==> config.mk <==
export PLATFORM = ihp-sg13g2
export DESIGN_NAME = sixteen_sign_div
export DESIGN_NICKNAME = d
export VERILOG_FILES = /design/src/rtl/sixteen_sign_div.sv
export SDC_FILE = /design/constraint.sdc
export NUM_CORES = 1
export LEC_CHECK = 0
export BUFFER_PORTS_ARGS = -buffer_cell sg13g2_buf_2
export CAP_MARGIN = 20
export CELL_PAD_IN_SITES_DETAIL_PLACEMENT = 1
export CELL_PAD_IN_SITES_GLOBAL_PLACEMENT = 1
export CORE_UTILIZATION = 42
export DETAILED_ROUTE_END_ITERATION = 10
export PLACE_DENSITY = 0.79
export SKIP_CTS_REPAIR_TIMING = 1
export SYNTH_ARGS = -nofsm -noshare
export SYNTH_HDL_FRONTEND = slang
export SYNTH_SLANG_ARGS = --single-unit
==> constraint.sdc <==
create_clock -name clk -period 2.3 [get_ports clk]
set_clock_uncertainty 0.2 [all_clocks]
set_input_delay 0.23 -clock clk [delete_from_list [all_inputs] [get_ports clk]]
set_output_delay 0.23 -clock clk [all_outputs]
set_load 0.02 [all_outputs]
==> src/rtl/sixteen_sign_div.sv <==
// Sequential sign-magnitude restoring divider: 2W-bit magnitude / W-bit magnitude,
// one quotient bit per clock, with divide-by-zero and quotient-overflow prechecks.
module sixteen_sign_div #(
  parameter int W = 16
) (
  input  logic           clk,
  input  logic           rst,
  input  logic           start,
  input  logic [2*W-1:0] dividend,
  input  logic [W-1:0]   divisor,
  input  logic           dsign,
  input  logic           vsign,
  output logic           busy,
  output logic           done,
  output logic [W-1:0]   quotient,
  output logic [W-1:0]   remainder,
  output logic           sign,
  output logic           ovf,
  output logic           dbz
);

  localparam int CW = $clog2(W + 1);

  typedef enum logic [1:0] {IDLE, RUN, DONE} state_t;

  state_t        state_q, state_d;
  logic [W-1:0]  rem_q, rem_d;
  logic [W-1:0]  qreg_q, qreg_d;
  logic [W-1:0]  div_q, div_d;
  logic [CW-1:0] cnt_q, cnt_d;
  logic [W-1:0]  quotient_q, quotient_d;
  logic [W-1:0]  remainder_q, remainder_d;
  logic          sign_q, sign_d;
  logic          ovf_q, ovf_d;
  logic          dbz_q, dbz_d;

  // Partial remainder is always below the divisor, so the shifted trial value fits in W+1
  // bits and the subtraction result fits in W bits (the carry-out bit is never needed).
  logic [W:0]    trial;
  logic          trialGe;
  logic [W-1:0]  remSub;
  logic [W-1:0]  remNext;
  logic [W-1:0]  qNext;

  assign trial   = {rem_q, qreg_q[W-1]};
  assign trialGe = trial >= {1'b0, div_q};
  assign remSub  = trial[W-1:0] - div_q;
  assign remNext = trialGe ? remSub : trial[W-1:0];
  assign qNext   = {qreg_q[W-2:0], trialGe};

  always_ff @(posedge clk or posedge rst) begin
    if (rst) begin
      state_q     <= IDLE;
      rem_q       <= '0;
      qreg_q      <= '0;
      div_q       <= '0;
      cnt_q       <= '0;
      quotient_q  <= '0;
      remainder_q <= '0;
      sign_q      <= 1'b0;
      ovf_q       <= 1'b0;
      dbz_q       <= 1'b0;
    end else begin
      state_q     <= state_d;
      rem_q       <= rem_d;
      qreg_q      <= qreg_d;
      div_q       <= div_d;
      cnt_q       <= cnt_d;
      quotient_q  <= quotient_d;
      remainder_q <= remainder_d;
      sign_q      <= sign_d;
      ovf_q       <= ovf_d;
      dbz_q       <= dbz_d;
    end
  end

  always_comb begin
    state_d     = state_q;
    rem_d       = rem_q;
    qreg_d      = qreg_q;
    div_d       = div_q;
    cnt_d       = cnt_q;
    quotient_d  = quotient_q;
    remainder_d = remainder_q;
    sign_d      = sign_q;
    ovf_d       = ovf_q;
    dbz_d       = dbz_q;

    unique case (state_q)
      IDLE: begin
        if (start) begin
          div_d  = divisor;
          ovf_d  = 1'b0;
          dbz_d  = 1'b0;
          sign_d = dsign ^ vsign;
          if (divisor == '0) begin
            dbz_d       = 1'b1;
            quotient_d  = '1;
            remainder_d = dividend[W-1:0];
            state_d     = DONE;
          end else if (dividend[2*W-1:W] >= divisor) begin
            ovf_d       = 1'b1;
            quotient_d  = '1;
            remainder_d = '0;
            state_d     = DONE;
          end else begin
            rem_d   = dividend[2*W-1:W];
            qreg_d  = dividend[W-1:0];
            cnt_d   = '0;
            state_d = RUN;
          end
        end
      end
      RUN: begin
        rem_d  = remNext;
        qreg_d = qNext;
        cnt_d  = cnt_q + 1'b1;
        if (cnt_q == CW'(W - 1)) begin
          quotient_d  = qNext;
          remainder_d = remNext;
          state_d     = DONE;
        end
      end
      DONE: begin
        state_d = IDLE;
      end
      default: begin
        state_d = IDLE;
      end
    endcase
  end

  assign busy      = (state_q != IDLE);
  assign done      = (state_q == DONE);
  assign quotient  = quotient_q;
  assign remainder = remainder_q;
  assign sign      = sign_q;
  assign ovf       = ovf_q;
  assign dbz       = dbz_q;

endmodule

==> flow_summary.toml, run 1 <==
[outcome]
status = "finished, violations left"
violations = "negative hold slack, max-fanout violations"

[setup_path]
max_stage_delay_ns = 0.23
crit_path_start_kind = "flop"
endpoint_kind = "flop"
path_max_fanout = 6
crit_path_frequent_cell = "o21ai_1"
cp.required_ns = 2.26
cp.arrival_ns = 2.16
crit_chain = "nand2b_1 -> a21oi_1 -> o21ai_1 -> o21ai_1 -> o21ai_1 -> buf_1 -> and4_2 -> buf_2 -> nand3b_1 -> xnor2_1 -> o21ai_1"
critPathKind = "flop to flop"
rrSetupSlack_ns = 0.11
crit_slowest_cell = "dfrbpq_1"

[placed_design]
placed_area_sq_um = 11340
port_buffers = 89
hpwl_um = 20990
gp_congestion = 0.5084
place_ws_ns = -0.04315

[synth]
syn_avg_cell_area_sq_um = 15.26
yosys.area.top_type = "dfrbpq_1"
yosysMostFrequentCell = "dfrbpq_1"
synth-seq-cells = 90
synth.yosys.seq_area_share_pct = 42.61
synth_cell_types = 35
yosysWarnings = 1
synth_nets = 731
ys_top_cells_by_count = "90 x dfrbpq_1, 70 x o21ai_1, 57 x inv_1, 57 x nand2_1, 46 x mux2_1"
synth_area_sq_um = 10350
synth.area.top_cells = "dfrbpq_1 43%, mux2_1 8.1%, o21ai_1 6.1%, nand2_1 4.0%, inv_1 3.0%"
synth_cells = 678
synthFlopType = "dfrbpq_1"
synth_top_area_share_pct = 42.61

[global_route]
grt_max_degree = 17
grt_pass1_vias = 5870
grtUsageTotal_pct = 9.629
grt-ovfl-total = 0
antenna_found_initial = 0
grt_pass1_wl_um = 40240

[sta]
final.setup.worst_slack_ns = 0.1068
relSlewSlack_pct = 86.19
tightestPinTransition_ns = 0.3464
fmax_ghz = 0.4560
final_max_slew_viol_count = 0
hold_ws_ns = -0.004480
hold_viol_final = 2
finalCriticalPeriod_ns = 2.193
drv_fanout = 1
setup_violations = 0
period_share_pct = 95.36

[floorplan]
design.die.area_sq_um = 36850
initial_utilization_pct = 42.68
fp.dieH_um = 192.0
core_sq_um = 24250
ios = 90
rows = 41
die_w_um = 192.0
taps = 0

[pwr]
leakage_uw = 0.7268
ir_drop_v = 0.007896
pwr_density_cell_nw_per_um2 = 746.1

[final_layout]
multiInputGateArea_sq_um = 5115
fill_cells = 1688
final_core_util_pct = 51.94
regArea_sq_um = 4409
final_cell_area_sq_um = 12600
drive_gt1_share_pct = 14.45
syn2layout_area_growth_pct = 21.70
antenna_cells = 0
fin_nets = 907

[clocking]
root_buffer = "buf_8"
cts_buffer_depth = 2
clk_latency_ns = 0.30
clock-sinks = 90
clk_pin_slew_ns = 0.03
tritoncts = "done"
h-tree-depth = 4
cts_buffers = 17

[route]
vias_per_cell = 6.483
drc_errors = 0
num_vias = 5562
first_pass_iters = 4
initialDrtViolationCount = 276
ant_nets = 0
wl_per_cell_um = 30.65
wirelength_um = 26300

[flow_run]
max_cap_viol_count = 0

[hold_path]
hold_path_class = "input port to flop"
==> flip-flops by register name (all words and copies together), names as in the netlist <==
name,cells
div_q,16
state_q,2
ovf,1
sign,1
qreg_q,16
quotient,16
dbz,1
rem_q,16
cnt_q,5
remainder,16
==> kinds of logic after synthesis <==
| group | synth area share [%] |
|---|---|
| AOI/OAI and AO/OA | 14.84 |
| xor gates and xnor gates | 4.208 |
| buffers and inverters | 8.135 |
| DFF | 42.61 |
| muxes | 8.065 |
| and+or+nand+nor | 22.14 |
==> worst paths after layout <==
check	to	cells after the start	startpoint
max	rem_q[5]	11	rem_q[9]
min	remainder[6]	3	dividend[6]
max reg2reg	rem_q[5]	11	rem_q[9]
min reg2reg	quotient[10]	2	quotient[10]
max in group asynchronous	quotient[6]	5	rst
min in group asynchronous	quotient[14]	3	rst
==> per-stage QoR <==
stage	hold slack (ns)	std cells	total power, uW	TNS, ns
detailed placement	0.08811	807	7737	-0.09782
global route	-0.004220	858	9982	-0.1843
global placement	0.07451	807	7511	0
floorplan	0.06994	678	6560	0
finish	-0.004480	858	9398	0
CTS	-0.07278	830	9330	0
==> placed cells by master (no fill, tap or decap), drive strengths merged <==
master / count
a21o: 5
a21oi: 30
a221oi: 21
a22oi: 23
and2: 10
and3: 2
and4: 5
buf: 202
dfrbpq: 90
dlygate4sd3: 27
inv: 63
mux2: 46
nand2: 57
nand2b: 33
nand3: 15
nand3b: 11
nand4: 10
nor2: 41
nor2b: 28
nor3: 11
nor4: 21
o21ai: 70
or2: 1
or3: 1
or4: 5
xnor2: 16
xor2: 14
==> critical path: cells and delay by family (launching register included) <==
family | cells | cell delay (ns)
DFF | 1 | 0.23
buffers and inverters | 2 | 0.22
AOI/OAI and AO/OA | 5 | 0.73
xor gates and xnor gates | 1 | 0.17
and+or+nand+nor | 3 | 0.50
==> layout make-up <==
cell class,instances,area share [%]
clock buffer,17,5.949
timing repair buffer,212,15.72
sequential,90,35.00
inverter,57,2.463
clock inverter,6,0.2593
multi-input combinational,476,40.61
==> routing by layer <==
layer   vias up  wire length, um  share of wire, %  global-route usage (%)
Metal5        -                0                 0                       0
Metal4        0              802               3.0                  0.1091
Metal3      118            11870                45                   15.32
Metal2     2671            13630                52                   23.98
Metal1     2773                -                 -                       -
==> power breakdown <==
part           total (uW)  switching, uW  internal, uW
Sequential           3520            392          3130
Combinational        4340           2480          1860
Clock                1540            493          1050
Total                9400           3370          6030
Power figures use the tool's default switching activity.
==> inputs of run 2 (changes only) <==
--- a/config.mk
+++ b/config.mk
@@ -9,9 +9,9 @@
 export CAP_MARGIN = 20
 export CELL_PAD_IN_SITES_DETAIL_PLACEMENT = 1
 export CELL_PAD_IN_SITES_GLOBAL_PLACEMENT = 1
-export CORE_UTILIZATION = 42
+export CORE_UTILIZATION = 46
 export DETAILED_ROUTE_END_ITERATION = 10
-export PLACE_DENSITY = 0.79
+export PLACE_DENSITY = 0.82
 export SKIP_CTS_REPAIR_TIMING = 1
 export SYNTH_ARGS = -nofsm -noshare
 export SYNTH_HDL_FRONTEND = slang
==> constraint.sdc (replaced) <==
create_clock -name clk -period 2.2 [get_ports clk]
set_clock_uncertainty 0.2 [all_clocks]
set_input_delay 0.22 -clock clk [delete_from_list [all_inputs] [get_ports clk]]
set_output_delay 0.22 -clock clk [all_outputs]
set_load 0.02 [all_outputs]
==> run 2 against run 1 <==
The flow finishes with violations (max-fanout violations); flip-flop and latch count unchanged; clock power increased by 5%; fmax is 3.3% higher; combinational power is 5.8% higher; via count rose by 1.3%; final cell count decreased by 0.23%; wire length is 1.6% higher; sequential share of layout area is essentially flat; worst setup slack got worse by 0.030 ns; count of clock-buffer cells in the layout unchanged; cell area grew 0.32%; critical endpoint is now remainder[4].
==> flow_summary.toml, run 2 (same netlist as run 1, synthesis figures left out) <==
[outcome]
status = "finished, violations left"
violations = "max-fanout violations"

[route]
wl_per_cell_um = 31.22
num_vias = 5636
wirelength_um = 26720
vias_per_cell = 6.584
first_pass_iters = 5
drc_errors = 0
ant_nets = 0
initialDrtViolationCount = 345

[floorplan]
taps = 0
die_w_um = 185.0
ios = 90
fp.dieH_um = 185.0
design.die.area_sq_um = 34220
rows = 39
core_sq_um = 22010
initial_utilization_pct = 47.03

[pwr]
power_frac_clock_pct = 16.3
leakage_uw = 0.5792
power_frac_seq_pct = 37.7
p_switching_uw = 3614
p_comb_share_pct = 46.1
sw_frac_of_total_pct = 36.24
p_int_uw = 6359
pwr_density_cell_nw_per_um2 = 789.3
ir_drop_v = 0.01152

[final_layout]
regArea_sq_um = 4425
multiInputGateArea_sq_um = 5131
antenna_cells = 0
layout_commonest_cell = "buf_2"
layout_common_cells = "105 x buf_2, 81 x dfrbpq_1, 74 x buf_1"
final_core_util_pct = 57.42
fill_cells = 1497
syn2layout_area_growth_pct = 22.09
fin_nets = 905
drive_gt1_share_pct = 17.29
final_cell_area_sq_um = 12640

[clocking]
tritoncts = "done"
root_buffer = "buf_8"
cts_buffers = 17
clock-sinks = 90
clk_latency_ns = 0.30
clk_pin_slew_ns = 0.03
h-tree-depth = 4
cts_buffer_depth = 2

[setup_path]
crit_path_frequent_cell = "o21ai_1"
cp.required_ns = 2.17
cp.arrival_ns = 2.09
crit_slowest_cell = "dfrbpq_2"
crit_chain = "nor2b_1 -> a21oi_1 -> o21ai_1 -> o21ai_1 -> o21ai_1 -> and4_1 -> buf_4 -> nand3b_1 -> a221oi_1 -> a21oi_1"
endpoint_kind = "flop"
crit_path_start_kind = "flop"
critPathKind = "flop to flop"
max_stage_delay_ns = 0.22
rrSetupSlack_ns = 0.08
path_max_fanout = 8

[placed_design]
hpwl_um = 20240
port_buffers = 89
place_ws_ns = 0.004340
gp_congestion = 0.5087
placed_area_sq_um = 11210

[sta]
setup_tns_ns = 0
relSlewSlack_pct = 86.98
final.setup.worst_slack_ns = 0.07713
finalCriticalPeriod_ns = 2.123
drv_fanout = 1
hold_ws_ns = 0.001412
tightestPinTransition_ns = 0.3265
setup_violations = 0
fmax_ghz = 0.4711
hold_viol_final = 0
final_max_slew_viol_count = 0
rsz0062_at_grt = "true"
period_share_pct = 96.49

[global_route]
grt_pass1_wl_um = 39900
grt-ovfl-total = 0
antenna_found_initial = 0
grt_pass1_vias = 5663
grt_max_degree = 17
grtUsageTotal_pct = 10.28

[hold_path]
hold_path_class = "input port to flop"

[flow_run]
max_cap_viol_count = 0
==> run 2: cell count changes in the layout (fill, tap and decap cells not counted), moves of 2 or more <==
cell,change
buf_1,-14
nor3_2,+2
nor3_1,-2
dfrbpq_2,+9
buf_4,+4
dfrbpq_1,-9
buf_2,+10
==> run 2: layer usage <==
layer	vias up	global-route usage, %	wire, um
Metal2	2718	26.25	14410
Metal4	0	0.1970	806
Metal5	-	0	0
Metal3	149	15.78	11510
Metal1	2769	-	-
==> run 2: power groups by stage <==
stage	logic [uW]	registers, uW	clock network [uW]
finish	4590	3760	1620
global route	5030	3830	1710
global placement	3980	3720	0
detailed placement	4160	3750	0
floorplan	3190	3670	0
CTS	4240	3740	1640
==> run 2: cell type report <==
type	count	area share (%)
multi-input cells	476	40.61
clock buffers	17	5.930
flip-flops and latches	90	35.02
repair buffers	210	15.72
inverters	57	2.455
clock inverters	6	0.2585
==> run 2: path summary, 6_finish.rpt <==
kind                                      to         from  cells after the start
max in group asynchronous       quotient[14]          rst                      4
worst min-delay path            remainder[2]  dividend[2]                      3
min in group asynchronous       remainder[2]          rst                      3
worst min register to register          sign         sign                      2
worst max-delay path            remainder[4]     rem_q[8]                     10
worst max register to register  remainder[4]     rem_q[8]                     10
==> run 2: through the flow <==
stage          std cells  total power (uW)
6_report             856              9973
5_1_grt              856             10570
4_1_cts              811              9626
3_5_place_dp         788              7915
3_3_place_gp         788              7702
2_1_floorplan        678              6858
==> run 2: critical path: cells and delay by family (launching register included) <==
| kind | cells | cell delay, ns |
|---|---|---|
| AOI/OAI and AO/OA | 6 | 0.92 |
| and+or+nand+nor | 3 | 0.53 |
| buffers and inverters | 1 | 0.13 |
| DFF | 1 | 0.22 |
==> inputs of run 3 (changes only) <==
--- a/config.mk
+++ b/config.mk
@@ -12,6 +12,7 @@
 export CORE_UTILIZATION = 46
 export DETAILED_ROUTE_END_ITERATION = 10
 export PLACE_DENSITY = 0.82
+export SETUP_SLACK_MARGIN = 0.3
 export SKIP_CTS_REPAIR_TIMING = 1
 export SYNTH_ARGS = -nofsm -noshare
 export SYNTH_HDL_FRONTEND = slang
==> run 3 against run 2 <==
The flow still finishes with violations (max-fanout violations); non-clock buffer count is 21 higher; sequential power is 2% lower; critical endpoint is now remainder[12]; critical path type unchanged; critical path depth is 1 higher; largest power group unchanged.
==> flow_summary.toml, run 3 (same netlist as run 1, synthesis figures left out) <==
[clocking]
clk_pin_slew_ns = 0.03
h-tree-depth = 4
cts_buffers = 17
clk_latency_ns = 0.30
clock-sinks = 90
root_buffer = "buf_8"
cts_buffer_depth = 2
tritoncts = "done"

[route]
first_pass_iters = 4
vias_per_cell = 6.409
wirelength_um = 27600
drc_errors = 0
ant_nets = 0
initialDrtViolationCount = 404
num_vias = 5678
wl_per_cell_um = 31.15

[setup_path]
rrSetupSlack_ns = 0.08
cp-startpoint = "rem_q[10]"
crit_chain = "nor2b_1 -> nor3_1 -> o21ai_1 -> o21ai_1 -> o21ai_1 -> nand4_1 -> buf_4 -> buf_1 -> o21ai_1 -> and4_1 -> a22oi_1"
crit_path_frequent_cell = "o21ai_1"
cp.arrival_ns = 2.09
crit_slowest_cell = "nand4_1"
cp.required_ns = 2.17
timing.rr.start = "rem_q[10]"
max_stage_delay_ns = 0.24
reg2regPathDepth = 11
reg2reg_to = "remainder[12]"
critPathKind = "flop to flop"
endpoint_kind = "flop"
crit_path_start_kind = "flop"
setup.worst_path.end = "remainder[12]"
path_max_fanout = 7

[sta]
drv_fanout = 1
fmax_ghz = 0.4720
rsz0062_at_grt = "true"
hold_viol_final = 0
setup_violations = 0
tightestPinTransition_ns = 0.2792
final.setup.worst_slack_ns = 0.08155
period_share_pct = 96.29
relSlewSlack_pct = 88.86
finalCriticalPeriod_ns = 2.118
final_max_slew_viol_count = 0

[placed_design]
placed_area_sq_um = 11460
port_buffers = 89
gp_congestion = 0.5046
place_ws_ns = -0.07225
hpwl_um = 20770

[pwr]
leakage_uw = 0.5504
pwr_density_cell_nw_per_um2 = 803.1
ir_drop_v = 0.01100

[global_route]
grt_max_degree = 17
grt_pass1_vias = 5851
grt_pass1_wl_um = 40940
antenna_found_initial = 0
grtUsageTotal_pct = 10.53
grt-ovfl-total = 0

[outcome]
violations = "max-fanout violations"
status = "finished, violations left"

[floorplan]
ios = 90
core_sq_um = 22010
rows = 39
design.die.area_sq_um = 34220
initial_utilization_pct = 47.03
fp.dieH_um = 185.0
die_w_um = 185.0
taps = 0

[final_layout]
final_cell_area_sq_um = 13130
layout_common_cells = "111 x buf_2, 91 x buf_1, 80 x dfrbpq_1"
syn2layout_area_growth_pct = 26.82
fin_nets = 926
layout_commonest_cell = "buf_2"
antenna_cells = 0
drive_gt1_share_pct = 20.09
final_core_util_pct = 59.64

[hold_path]
hold_path_class = "input port to flop"

[flow_run]
max_cap_viol_count = 0
## run 3: cell types whose count changed in the layout (fill, tap and decap cells not counted), sizes merged
| cell | previous run | this run |
|---|---|---|
| buf | 201 | 229 |
| dlygate4sd3 | 26 | 28 |
## run 3: through the flow
stage / total power (uW) / setup TNS (ns) / hold WS, ns / cells
finish: 10540 / 0 / 0.002212 / 886
detailed placement: 8237 / -1.300 / 0.08076 / 813
CTS: 10030 / 0 / -0.08127 / 845
floorplan: 6855 / 0 / 0.06994 / 678
global placement: 8013 / -0.08862 / 0.07421 / 813
global route: 11150 / -0.07992 / -0.01562 / 886
## run 3: layout make-up
type                            instances  area (sq um)
Timing Repair Buffer                  231          2259
Sequential cell                        90          4427
Clock buffer                           26         814.7
Multi-Input combinational cell        476          5278
Inverter                               57         313.9
Fill cell                            1482          8881
Clock inverter                          6         32.66
## run 3: routing by layer
layer	vias to the layer above	track usage [%]	wire length, um	part of all wire [%]
Metal3	136	16.11	11720	42
Metal2	2715	27.02	15120	55
Metal5	-	0	0	0
Metal4	0	0.1444	768	2.8
Metal1	2827	-	-	-
## run 3: worst min-delay path by stage
stage                      startpoint  slack (ns)      endpoint  cells past startpoint
after floorplan              cnt_q[2]        0.07      cnt_q[2]                      1
after detailed placement         sign        0.08          sign                      2
after global placement           sign        0.07          sign                      2
after CTS                       vsign       -0.08          sign                      3
final                     dividend[1]       0.002  remainder[1]                      3
after global routing      dividend[1]       -0.02  remainder[1]                      3
## run 3: report_power, final
part           internal, uW  switching, uW
Combinational          2280           2880
Clock                  1140            563
Sequential             3290            394
## run 3: critical path: cells and delay by family (launching register included)
kind            cells  cell delay (ns)
compound gates      5             0.63
buf+inv             2             0.24
simple gates        4             0.70
flops               1             0.21
